`config.mk`:
```
export PLATFORM = asap7
export DESIGN_NAME = ahb_lite_data_master
export DESIGN_NICKNAME = d
export VERILOG_FILES = /design/src/rtl/ahb_lite_data_master_pkg.sv /design/src/rtl/ahb_lane_align.sv /design/src/rtl/ahb_lite_data_master.sv
export SDC_FILE = /design/constraint.sdc
export NUM_CORES = 1
export LEC_CHECK = 0
export BUFFER_PORTS_ARGS = -buffer_cell BUFx2_ASAP7_75t_R
export CAP_MARGIN = 25
export CELL_PAD_IN_SITES_DETAIL_PLACEMENT = 0
export CELL_PAD_IN_SITES_GLOBAL_PLACEMENT = 1
export CORE_UTILIZATION = 42
export CORNER = BC
export CTS_CLUSTER_DIAMETER = 5
export DETAILED_ROUTE_END_ITERATION = 8
export PLACE_DENSITY = 0.88
export SYNTH_ARGS = -nofsm -noshare
export SYNTH_HDL_FRONTEND = slang
export SYNTH_SLANG_ARGS = --single-unit
```
`constraint.sdc`:
```
# times in ps, capacitances in fF
create_clock -name HCLK -period 365 [get_ports HCLK]
set_clock_uncertainty 5 [all_clocks]
set_input_delay 36.5 -clock HCLK [delete_from_list [all_inputs] [get_ports HCLK]]
set_output_delay 36.5 -clock HCLK [all_outputs]
set_load 0.5 [all_outputs]
```
`src/rtl/ahb_lite_data_master_pkg.sv`:
```
// rtl/ahb_lite_data_master_pkg.sv - AHB-Lite encodings shared by all bus masters
package ahb_lite_data_master_pkg;

  localparam logic [1:0] HTRANS_IDLE   = 2'b00;
  localparam logic [1:0] HTRANS_NONSEQ = 2'b10;

  localparam logic [1:0] SIZE_BYTE = 2'd0;
  localparam logic [1:0] SIZE_HALF = 2'd1;
  localparam logic [1:0] SIZE_WORD = 2'd2;

  localparam logic [2:0] HBURST_SINGLE = 3'b000;
  localparam logic [3:0] HPROT_DATA    = 4'b0011;

  localparam logic HRESP_OKAY  = 1'b0;
  localparam logic HRESP_ERROR = 1'b1;

  localparam logic RSP_OKAY  = 1'b0;
  localparam logic RSP_ERROR = 1'b1;

  // Size 3 is never legal; halves need even, words need 4-byte alignment.
  function automatic logic is_misaligned(input logic [1:0] size, input logic [1:0] off);
    case (size)
      SIZE_BYTE: return 1'b0;
      SIZE_HALF: return off[0];
      SIZE_WORD: return |off;
      default:   return 1'b1;
    endcase
  endfunction

endpackage

```
`src/rtl/ahb_lane_align.sv`:
```
// rtl/ahb_lane_align.sv - write lane replication and read lane extract/zero-extend
module ahb_lane_align
  import ahb_lite_data_master_pkg::*;
(
  input  logic [1:0]  i_wsize,
  input  logic [31:0] i_wdata,
  output logic [31:0] o_hwdata,
  input  logic [1:0]  i_rsize,
  input  logic [1:0]  i_roff,
  input  logic [31:0] i_hrdata,
  output logic [31:0] o_rdata
);

  logic [31:0] w_shifted;

  always_comb begin
    case (i_wsize)
      SIZE_BYTE: o_hwdata = {4{i_wdata[7:0]}};
      SIZE_HALF: o_hwdata = {2{i_wdata[15:0]}};
      default:   o_hwdata = i_wdata;
    endcase
  end

  assign w_shifted = i_hrdata >> {i_roff, 3'b000};

  always_comb begin
    case (i_rsize)
      SIZE_BYTE: o_rdata = {24'h0, w_shifted[7:0]};
      SIZE_HALF: o_rdata = {16'h0, w_shifted[15:0]};
      default:   o_rdata = w_shifted;
    endcase
  end

endmodule

```
`src/rtl/ahb_lite_data_master.sv`:
```
// rtl/ahb_lite_data_master.sv - pipelined AHB-Lite initiator for the load/store unit
module ahb_lite_data_master
  import ahb_lite_data_master_pkg::*;
#(
  parameter int AW = 32
) (
  input  logic          HCLK,
  input  logic          HRESET,
  input  logic          REQ_VALID,
  output logic          REQ_READY,
  input  logic          REQ_WRITE,
  input  logic [1:0]    REQ_SIZE,
  input  logic [AW-1:0] REQ_ADDR,
  input  logic [31:0]   REQ_WDATA,
  output logic          RSP_VALID,
  output logic [31:0]   RSP_RDATA,
  output logic          RSP_ERR,
  output logic [AW-1:0] HADDR,
  output logic [1:0]    HTRANS,
  output logic          HWRITE,
  output logic [2:0]    HSIZE,
  output logic [2:0]    HBURST,
  output logic [3:0]    HPROT,
  output logic [31:0]   HWDATA,
  input  logic          HREADY,
  input  logic          HRESP,
  input  logic [31:0]   HRDATA
);

  logic          r_ap_valid;
  logic          r_ap_write;
  logic          r_ap_mis;
  logic [1:0]    r_ap_size;
  logic [AW-1:0] r_ap_addr;
  logic [31:0]   r_ap_wdata;

  logic          r_dp_valid;
  logic          r_dp_write;
  logic          r_dp_mis;
  logic [1:0]    r_dp_size;
  logic [1:0]    r_dp_off;
  logic [31:0]   r_dp_wdata;

  logic          r_err1;
  logic          r_rsp_valid;
  logic          r_rsp_err;
  logic [31:0]   r_rsp_rdata;

  logic          w_accept;
  logic          w_ap_done;
  logic          w_dp_done;
  logic          w_err_next;
  logic          w_bus_err;
  logic [31:0]   w_hwdata;
  logic [31:0]   w_rdata;

  assign REQ_READY  = !r_ap_valid || (HREADY && !r_err1);
  assign w_accept   = REQ_VALID && REQ_READY;
  assign w_ap_done  = r_ap_valid && HREADY && !r_err1;
  assign w_dp_done  = r_dp_valid && HREADY;
  assign w_bus_err  = (HRESP == HRESP_ERROR) && !r_dp_mis;
  // First cycle of the two-cycle ERROR response; misaligned entries never reach a slave.
  assign w_err_next = r_dp_valid && w_bus_err && !HREADY;

  // Misaligned entries ride the pipeline as IDLE slots so responses stay in order.
  assign HTRANS = (r_ap_valid && !r_ap_mis && !r_err1) ? HTRANS_NONSEQ : HTRANS_IDLE;
  assign HADDR  = r_ap_addr;
  assign HWRITE = r_ap_write;
  assign HSIZE  = {1'b0, r_ap_size};
  assign HBURST = HBURST_SINGLE;
  assign HPROT  = HPROT_DATA;
  assign HWDATA = w_hwdata;

  assign RSP_VALID = r_rsp_valid;
  assign RSP_ERR   = r_rsp_err;
  assign RSP_RDATA = r_rsp_rdata;

  ahb_lane_align u_lane_align (
    .i_wsize  (r_dp_size),
    .i_wdata  (r_dp_wdata),
    .o_hwdata (w_hwdata),
    .i_rsize  (r_dp_size),
    .i_roff   (r_dp_off),
    .i_hrdata (HRDATA),
    .o_rdata  (w_rdata)
  );

  always_ff @(posedge HCLK or posedge HRESET) begin
    if (HRESET) begin
      r_ap_valid <= 1'b0;
      r_ap_write <= 1'b0;
      r_ap_mis   <= 1'b0;
      r_ap_size  <= 2'd0;
      r_ap_addr  <= '0;
      r_ap_wdata <= 32'h0;
    end else if (w_accept) begin
      r_ap_valid <= 1'b1;
      r_ap_write <= REQ_WRITE;
      r_ap_mis   <= is_misaligned(REQ_SIZE, REQ_ADDR[1:0]);
      r_ap_size  <= REQ_SIZE;
      r_ap_addr  <= REQ_ADDR;
      r_ap_wdata <= REQ_WDATA;
    end else if (w_ap_done) begin
      r_ap_valid <= 1'b0;
    end
  end

  always_ff @(posedge HCLK or posedge HRESET) begin
    if (HRESET) begin
      r_dp_valid <= 1'b0;
      r_dp_write <= 1'b0;
      r_dp_mis   <= 1'b0;
      r_dp_size  <= 2'd0;
      r_dp_off   <= 2'd0;
      r_dp_wdata <= 32'h0;
    end else if (w_ap_done) begin
      r_dp_valid <= 1'b1;
      r_dp_write <= r_ap_write;
      r_dp_mis   <= r_ap_mis;
      r_dp_size  <= r_ap_size;
      r_dp_off   <= r_ap_addr[1:0];
      r_dp_wdata <= r_ap_wdata;
    end else if (w_dp_done) begin
      r_dp_valid <= 1'b0;
    end
  end

  always_ff @(posedge HCLK or posedge HRESET) begin
    if (HRESET) begin
      r_err1      <= 1'b0;
      r_rsp_valid <= 1'b0;
      r_rsp_err   <= RSP_OKAY;
      r_rsp_rdata <= 32'h0;
    end else begin
      r_err1      <= w_err_next;
      r_rsp_valid <= w_dp_done;
      r_rsp_err   <= (w_dp_done && (r_dp_mis || w_bus_err)) ? RSP_ERROR : RSP_OKAY;
      r_rsp_rdata <= (w_dp_done && !r_dp_write && !r_dp_mis && !w_bus_err) ? w_rdata : 32'h0;
    end
  end

endmodule

```
==> results.sh, run 1 <==
export IMPL_worst_setup_path_type="flop to primary output"
export IMPL_p_total_uw=1773
export IMPL_hold_viol_final=0
export IMPL_root_buffer="BUFx4"
export IMPL_instances_no_fill=1299
export IMPL_drive_gt1_share_pct=50.97
export IMPL_initial_core_util_pct=43.00
export IMPL_place_inst=1108
export IMPL_r2r_start="r_dp_size[0]"
export IMPL_wl_per_cell_um=1.802
export IMPL_yosysMostFrequentCell="DFFASRHQNx1"
export IMPL_htreeDepth=4
export IMPL_intPower_uw=1208
export IMPL_ys_flop_type="DFFASRHQNx1"
export IMPL_synth_top_area_share_pct=54.37
export IMPL_cts_setup_buffers=0
export IMPL_drt_m2_wl_um=832
export IMPL_switchingPower_uw=564.6
export IMPL_wl_m4_um=239
export IMPL_syn_area_um2=99.70
export IMPL_clock_latency_ps=62
export IMPL_switching_share_pct=31.85
export IMPL_maxCapViolCount=0
export IMPL_coreArea_um2=231.9
export IMPL_ant_nets=0
export IMPL_pwr_share_comb_pct=29.9
export IMPL_cts_made_buffers=17
export IMPL_clockPowerShare_pct=33.1
export IMPL_fin_util_pct=59.63
export IMPL_portBuffers=206
export IMPL_die_h_um=17.41
export IMPL_drt_iter0_drc=230
export IMPL_grt_pass1_wl_mm=3.662
export IMPL_hold_path_class="input pin to flop"
export IMPL_seq_area_frac_synth_pct=54.37
export IMPL_fill_cells=1196
export IMPL_holdPathEnd="RSP_RDATA[2]"
export IMPL_clk_path_buf_depth=2
export IMPL_grt_overflow=0
export IMPL_clk_pin_slew_ps=12
export IMPL_hold_start="HRDATA[10]"
export IMPL_synth_cell_types=21
export IMPL_cp_required_ps=324
export IMPL_syn_inst=690
export IMPL_crit_slowest_cell="DFFASRHQNx1"
export IMPL_die_w_um=17.41
export IMPL_synth_warnings=1
export IMPL_synth_seq_cells=143
export IMPL_max_stage_delay_ps=85
export IMPL_area_growth_pct=38.70
export IMPL_netlist_top_cells_count="143 x DFFASRHQNx1, 114 x OA21x2, 101 x INVx1"
export IMPL_power_density_nw_per_um2=12820
export IMPL_fin_nets=1278
export IMPL_cts_num_sinks=143
export IMPL_dr_pass1_iters=3
export IMPL_timing_fmax_mhz=3185
export IMPL_fin_setup_tns_ps=0
export IMPL_dieArea_um2=303.0
export IMPL_r2r_setup_slack_ps=123
export IMPL_vias_per_cell=6.068
export IMPL_synth_avg_cell_area_um2=0.1445
export IMPL_grt_max_degree=62
export IMPL_place_gp_congestion=0.5452
export IMPL_ios=216
export IMPL_async_flop_share_pct=100.0
export IMPL_rsz0062_at_grt="false"
export IMPL_crit_fanout=18
export IMPL_finalSetupViolations=0
export IMPL_worstReg2RegEnd="RSP_RDATA[9]"
export IMPL_r2r_cells=3
export IMPL_synthTopCellsByArea="DFFASRHQNx1 54%, OA21x2 12%, NAND2x1 7.8%"
export IMPL_drc_errors=0
export IMPL_seqPwrFrac_pct=37.0
export IMPL_slew_headroom_pct=55.49
export IMPL_slew_violations=0
export IMPL_cp_top_family="flip-flops"
export IMPL_ctsResizeCount=0
export IMPL_num_antenna_cells=0
export IMPL_drt_wl_total_mm=2.341
export IMPL_leakagePower_uw=0.06874
export IMPL_crit_path_start_kind="flop"
export IMPL_m3_length_mm=1.142
export IMPL_ir_drop_uv=3715
export IMPL_crit_cells=3
export IMPL_crit_path_end_kind="primary output"
export IMPL_final_min_clock_period_ps=314.0
export IMPL_grt_pass1_vias=7400
export IMPL_vias=7882
export IMPL_worstPathBufferInverterCount=1
export IMPL_fin_crit_sh_pct=86.02
export IMPL_grt_usage_pct=9.392
export IMPL_synth_top_area_cell="DFFASRHQNx1"
export IMPL_status="finished clean"
export IMPL_placementRows=56
export IMPL_cp_arrival_ps=272
export IMPL_hold_depth=3
export IMPL_cts_tree="done"
export IMPL_tightestPinTransition_ps=142.4
export IMPL_dp_hpwl_mm=1.630
export IMPL_crit_chain="NAND2x1 > OA21x2 > BUFx2"
[flip-flops by register name, indices dropped and copies added, names as in the netlist]
register,count
r_ap_mis,1
HWRITE,1
r_ap_wdata,32
RSP_VALID,1
HADDR,32
r_dp_off,2
RSP_RDATA,32
r_dp_mis,1
r_dp_size,2
r_dp_valid,1
r_err1,1
r_ap_valid,1
RSP_ERR,1
r_dp_wdata,32
r_dp_write,1
r_ap_size,2
[cell type report]
class / instances / area (µm²) / share of cell area [%]
clock buffer: 20 / 3.907 / 2.826
tap: 112 / 3.266 / 2.362
tie: 152 / 6.648 / 4.808
timing repair buffer: 374 / 27.63 / 19.98
sequential: 143 / 54.21 / 39.20
multi-input combinational: 381 / 36.35 / 26.29
clock inverter: 12 / 1.589 / 1.149
inverter: 105 / 4.680 / 3.385
[power by group through the flow]
stage	Clock, µW	Combinational [µW]	Sequential (µW)
global placement	0	489	665
CTS	592	529	656
finish	587	530	656
floorplan	0	386	653
detailed placement	0	492	666
global route	608	556	660
[cells in the final DEF, fill, tap and decap left out]
cell and n:
BUFx3 5, NAND2x1 88, TIEHIx1 145, INVx4 3
BUFx4 1, INVx5 6, DFFASRHQNx1 143, BUFx2 366
BUFx6f 4, AND4x1 2, BUFx10 16, AND3x4 1
INVx1 100, AOI21x1 8, INVx3 2, OR2x2 8
OA211x2 23, OR3x1 2, AND3x1 8, TIELOx1 7
INVx2 4, CKINVDCx5p33 2, OA21x2 114, AND3x2 3
BUFx12 2, AND5x2 1, AO21x1 79, NAND2x2 1
AND2x2 43
[worst max path at each step]
stage | from | end | slack, ps
2_1_floorplan | HRESET | HADDR[0] | 56
3_3_place_gp | r_dp_size[0] | HWDATA[10] | 122
4_1_cts | r_dp_size[0] | HWDATA[15] | 51
6_report | r_dp_size[0] | HWDATA[8] | 51
3_5_place_dp | r_dp_size[0] | HWDATA[15] | 118
5_1_grt | r_dp_size[0] | HWDATA[13] | 39
[per-layer routing]
layer	vias up	global-route usage [%]
M1	2999	-
M2	4211	20.90
M3	533	18.64
M4	137	2.947
M5	2	3.771
M6	0	0
M7	-	0
[through the flow]
step                instance area (µm²)  hold WS [ps]  worst slack (ps)
finish                            138.3         3.034             51.02
detailed placement                121.2         34.89             118.4
floorplan                         106.3         30.83             56.22
global route                      138.3        0.5732             39.16
global placement                  121.2         34.58             122.2
CTS                               138.1         1.029             50.54
[tightest hold or removal path: stages]
cell     delay, ps
BUFx2           11
AO21x1          13
OA211x2         21
[kinds of logic after synthesis]
kind of cell / share of synthesized area, %
buffers and inverters: 9.155
and+or+nand+nor: 14.16
AOI/OAI and AO/OA: 22.23
other: 0.08774
DFF: 54.37
[what timing repair did]
item,4_1_cts,5_1_grt
hold buffers,157,2
endpoints found under the hold margin,123,2
endpoints found under the setup margin,0,0
Power figures use the tool's default switching activity.
==> run 2: changes to the inputs <==
GPL_TIMING_DRIVEN = 0   (was not set)
==> results.sh, run 2 (synthesis gave the netlist of run 1 again) <==
export IMPL_status="complete, but fails checks"
export IMPL_failed_checks="hold timing"
export IMPL_cp_arrival_ps=231
export IMPL_drt_wl_total_mm=2.440
export IMPL_highest_layer="M5"
export IMPL_drt_m2_wl_um=875
export IMPL_r2r_setup_slack_ps=177
export IMPL_fin_area_um2=141.9
export IMPL_slew_violations=0
export IMPL_num_antenna_cells=0
export IMPL_hold_path_class="input pin to async pin"
export IMPL_whs_ps=-6.124
export IMPL_fill_cells=1246
export IMPL_grt_pass1_wl_mm=3.820
export IMPL_grt_overflow=0
export IMPL_rsz0062_at_grt="false"
export IMPL_power_density_nw_per_um2=12520
export IMPL_intPower_uw=1203
export IMPL_slew_headroom_pct=49.37
export IMPL_clk_path_buf_depth=2
export IMPL_ctsResizeCount=0
export IMPL_dpl_cell_area_um2=125.2
export IMPL_area_growth_pct=42.35
export IMPL_placementRows=56
export IMPL_ant_nets=0
export IMPL_vias_per_cell=5.951
export IMPL_seqPwrFrac_pct=36.2
export IMPL_maxCapViolCount=0
export IMPL_vias=8028
export IMPL_m3_length_mm=1.205
export IMPL_grt_max_degree=62
export IMPL_r2r_cells=4
export IMPL_hold_viol_final=4
export IMPL_htreeDepth=4
export IMPL_ir_drop_uv=4726
export IMPL_drive_gt1_share_pct=52.79
export IMPL_crit_chain="BUFx2 > NAND2x1 > BUFx2 > NAND2x1 > OA21x2 > BUFx2"
export IMPL_fin_ws_ps=92.14
export IMPL_ios=216
export IMPL_dp_hpwl_mm=1.806
export IMPL_cts_made_buffers=17
export IMPL_grt_usage_pct=9.900
export IMPL_cp_required_ps=324
export IMPL_cts_setup_buffers=0
export IMPL_crit_top_cell="BUFx2"
export IMPL_place_gp_congestion=0.5491
export IMPL_wl_m4_um=238
export IMPL_drc_errors=0
export IMPL_max_stage_delay_ps=38
export IMPL_die_h_um=17.41
export IMPL_crit_path_end_kind="primary output"
export IMPL_pwr_share_comb_pct=32.3
export IMPL_final_min_clock_period_ps=272.9
export IMPL_fin_crit_sh_pct=74.76
export IMPL_die_w_um=17.41
export IMPL_worstReg2RegEnd="HADDR[26]"
export IMPL_cts_num_sinks=143
export IMPL_tightestPinTransition_ps=162.0
export IMPL_regArea_um2=54.21
export IMPL_post_place_ws_ps=160.4
export IMPL_portBuffers=206
export IMPL_crit_path_start_kind="flop"
export IMPL_switching_share_pct=32.27
export IMPL_clk_pin_slew_ps=13
export IMPL_clock_latency_ps=63
export IMPL_multi_input_area_um2=36.28
export IMPL_fin_util_pct=61.20
export IMPL_switchingPower_uw=573.1
export IMPL_fin_nets=1328
export IMPL_dr_pass1_iters=4
export IMPL_final_cell_mix="414 x BUFx2, 145 x TIEHIx1, 143 x DFFASRHQNx1"
export IMPL_final_common_cell="BUFx2"
export IMPL_finalSetupViolations=0
export IMPL_root_buffer="BUFx4"
export IMPL_p_total_uw=1776
export IMPL_coreArea_um2=231.9
export IMPL_clockPowerShare_pct=31.5
export IMPL_worst_setup_path_type="flop to primary output"
export IMPL_crit_fanout=10
export IMPL_dieArea_um2=303.0
export IMPL_crit_slowest_cell="DFFASRHQNx1"
export IMPL_drt_iter0_drc=180
export IMPL_r2r_start="r_err1"
export IMPL_grt_pass1_vias=7678
export IMPL_cts_tree="done"
export IMPL_timing_fmax_mhz=3665
export IMPL_wl_per_cell_um=1.809
export IMPL_cp_top_family="buffers and inverters"
export IMPL_worstPathBufferInverterCount=3
export IMPL_leakagePower_uw=0.07156
export IMPL_initial_core_util_pct=43.00
-- run 2: per-stage QoR --
stage | std cells | setup TNS [ps]
2_1_floorplan | 840 | 0
3_3_place_gp | 1158 | -3221
3_5_place_dp | 1160 | 0
4_1_cts | 1348 | 0
5_1_grt | 1349 | 0
6_report | 1349 | 0
-- run 2: worst min-delay path: stages --
cell	delay, ps
BUFx2	10
BUFx2	13
INVx3	25
-- run 2: per-layer routing --
metal,GRT usage [%],vias up
M7,0,-
M2,21.59,4260
M5,3.303,0
M1,-,3099
M4,3.348,137
M3,20.34,532
M6,0,0
-- run 2: worst max-delay path by stage --
stage	start	end	slack (ps)	depth (start not counted)
final	r_dp_size[1]	HWDATA[15]	92	6
after global routing	r_dp_size[1]	HWDATA[14]	86	6
after CTS	r_dp_size[1]	HWDATA[15]	94	6
after detailed placement	r_dp_size[1]	HWDATA[15]	160	6
after global placement	HRESET	HADDR[3]	-31	2
after floorplan	HRESET	HADDR[0]	56	1
-- run 2: what timing repair did --
item | 4_1_cts | 5_1_grt
hold buffers | 156 | 1
endpoints found under the setup margin | 0 | 0
endpoints found under the hold margin | 117 | 1
-- run 2: layout make-up --
class | count | share of cell area [%]
clock inverter | 14 | 1.212
timing repair buffer | 365 | 19.10
multi-input combinational | 381 | 25.56
tie | 152 | 4.685
tap | 112 | 2.301
buffer | 59 | 3.154
inverter | 105 | 3.298
clock buffer | 18 | 2.496
sequential | 143 | 38.20
-- run 2: power by group through the flow --
stage / clock network [µW] / logic (µW) / registers [µW]
final: 560 / 573 / 643
after global routing: 584 / 600 / 647
after CTS: 565 / 574 / 643
after detailed placement: 0 / 537 / 653
after global placement: 0 / 531 / 660
after floorplan: 0 / 386 / 653
==> run 3: changes to the inputs <==
CORE_UTILIZATION = 38   (was 42)
PLACE_DENSITY = 0.84   (was 0.88)
clock period = 230 ps   (was 365 ps; I/O delays follow)
==> results.sh, run 3 (synthesis gave the netlist of run 1 again) <==
export IMPL_fin_nets=1447
export IMPL_place_gp_congestion=0.5538
export IMPL_final_common_cell="BUFx2"
export IMPL_clk_pin_slew_ps=15
export IMPL_finalSetupViolations=0
export IMPL_wl_per_cell_um=1.791
export IMPL_pwr_share_comb_pct=34.8
export IMPL_intPower_uw=2038
export IMPL_post_place_ws_ps=36.24
export IMPL_maxCapViolCount=0
export IMPL_area_growth_pct=52.27
export IMPL_cp_arrival_ps=198
export IMPL_dr_pass1_iters=4
export IMPL_die_h_um=18.20
export IMPL_die_w_um=18.20
export IMPL_ant_nets=0
export IMPL_drive_gt1_share_pct=57.08
export IMPL_slew_headroom_pct=57.42
export IMPL_final_cell_mix="523 x BUFx2, 145 x TIEHIx1, 143 x DFFASRHQNx1"
export IMPL_placementRows=59
export IMPL_rsz0062_at_grt="true"
export IMPL_cts_tree="done"
export IMPL_ios=216
export IMPL_status="finished clean"
export IMPL_slew_violations=0
export IMPL_cts_num_sinks=143
export IMPL_clockPowerShare_pct=31.1
export IMPL_cp_required_ps=202
export IMPL_vias_per_cell=5.870
export IMPL_final_min_clock_period_ps=226.2
export IMPL_hold_viol_final=0
export IMPL_timing_fmax_mhz=4420
export IMPL_vias=8652
export IMPL_htreeDepth=4
export IMPL_fill_cells=1434
export IMPL_crit_path_end_kind="primary output"
export IMPL_seqPwrFrac_pct=34.1
export IMPL_grt_overflow=0
export IMPL_num_antenna_cells=0
export IMPL_dpl_cell_area_um2=125.4
export IMPL_fin_area_um2=151.8
export IMPL_clk_path_buf_depth=2
export IMPL_fin_ws_ps=3.767
export IMPL_worst_setup_path_type="flop to primary output"
export IMPL_drc_errors=0
export IMPL_hold_path_class="input pin to flop"
export IMPL_r2r_setup_slack_ps=33
export IMPL_grt_pass1_wl_mm=4.016
export IMPL_ir_drop_uv=6490
export IMPL_drt_iter0_drc=222
export IMPL_grt_pass1_vias=8065
export IMPL_dp_hpwl_mm=1.831
export IMPL_fin_crit_sh_pct=98.36
export IMPL_grt_max_degree=60
export IMPL_initial_core_util_pct=38.76
export IMPL_tightestPinTransition_ps=136.2
export IMPL_leakagePower_uw=0.07858
export IMPL_switching_share_pct=31.85
export IMPL_crit_fanout=10
export IMPL_crit_path_start_kind="flop"
export IMPL_cts_made_buffers=17
export IMPL_fin_setup_tns_ps=0
export IMPL_grt_usage_pct=9.574
export IMPL_dieArea_um2=331.1
export IMPL_power_density_nw_per_um2=19700
export IMPL_coreArea_um2=257.2
export IMPL_switchingPower_uw=952.5
export IMPL_root_buffer="BUFx4"
export IMPL_drt_wl_total_mm=2.640
export IMPL_portBuffers=206
export IMPL_clock_latency_ps=63
run 3: metal layers:
| layer | routed length (µm) | track usage, % | vias to the layer above |
|---|---|---|---|
| M7 | 0 | 0 | - |
| M1 | - | - | 3337 |
| M2 | 924 | 21.44 | 4586 |
| M4 | 290 | 2.930 | 131 |
| M5 | 119 | 3.201 | 0 |
| M3 | 1305 | 19.45 | 598 |
| M6 | 0 | 0 | 0 |
run 3: cell type report:
| class | instances | area [µm²] | area share (%) |
|---|---|---|---|
| inverters | 105 | 4.724 | 3.112 |
| multi-input cells | 381 | 36.35 | 23.94 |
| well taps | 118 | 3.441 | 2.267 |
| clock buffers | 20 | 3.849 | 2.536 |
| repair buffers | 485 | 36.07 | 23.76 |
| tie cells | 152 | 6.648 | 4.380 |
| flip-flops and latches | 143 | 54.21 | 35.71 |
| clock inverters | 12 | 1.823 | 1.201 |
| plain buffers | 58 | 4.695 | 3.093 |
run 3: critical path, stage by stage (launching register included):
cell,delay (ps)
DFFASRHQNx1,42
BUFx6f,17
BUFx6f,16
NAND2x1,6
OA211x2,25
AO21x1,17
BUFx2,13
run 3: path summary, 6_finish.rpt:
check	start	endpoint	cells after the start
hold / removal	REQ_WDATA[17]	r_ap_wdata[17]	5
hold reg to reg	r_dp_wdata[21]	r_dp_wdata[21]	1
setup / recovery	r_dp_size[0]	HWDATA[29]	6
setup reg to reg	r_err1	HADDR[20]	5
min in group asynchronous	HRESET	r_ap_wdata[30]	6
max in group asynchronous	HRESET	HADDR[0]	6
run 3: timing repair:
item	CTS	global route
gates resized for setup	14	7
setup endpoints to repair	24	17
setup buffers	3	1
cloned	0	0
pin swaps	1	0
hold buffers	241	32
hold endpoints to repair	131	19
run 3: per-stage QoR:
stage / instances / util, % / hold WS, ps / power (µW)
after floorplan: 840 / - / 17.33 / 1643
after global placement: 1164 / 48.50 / 32.73 / 1885
after detailed placement: 1166 / 48.75 / 32.87 / 1889
after CTS: 1442 / 58.06 / -12.83 / 2962
after global routing: 1474 / 59.02 / 0.6391 / 3078
final: 1474 / 59.02 / 3.715 / 2991
run 3: power by group through the flow:
stage | combinational [µW] | sequential [µW] | clock, µW
after detailed placement | 852 | 1040 | 0
after global routing | 1090 | 1030 | 962
final | 1040 | 1020 | 930
after global placement | 844 | 1040 | 0
after floorplan | 612 | 1030 | 0
after CTS | 1010 | 1020 | 934
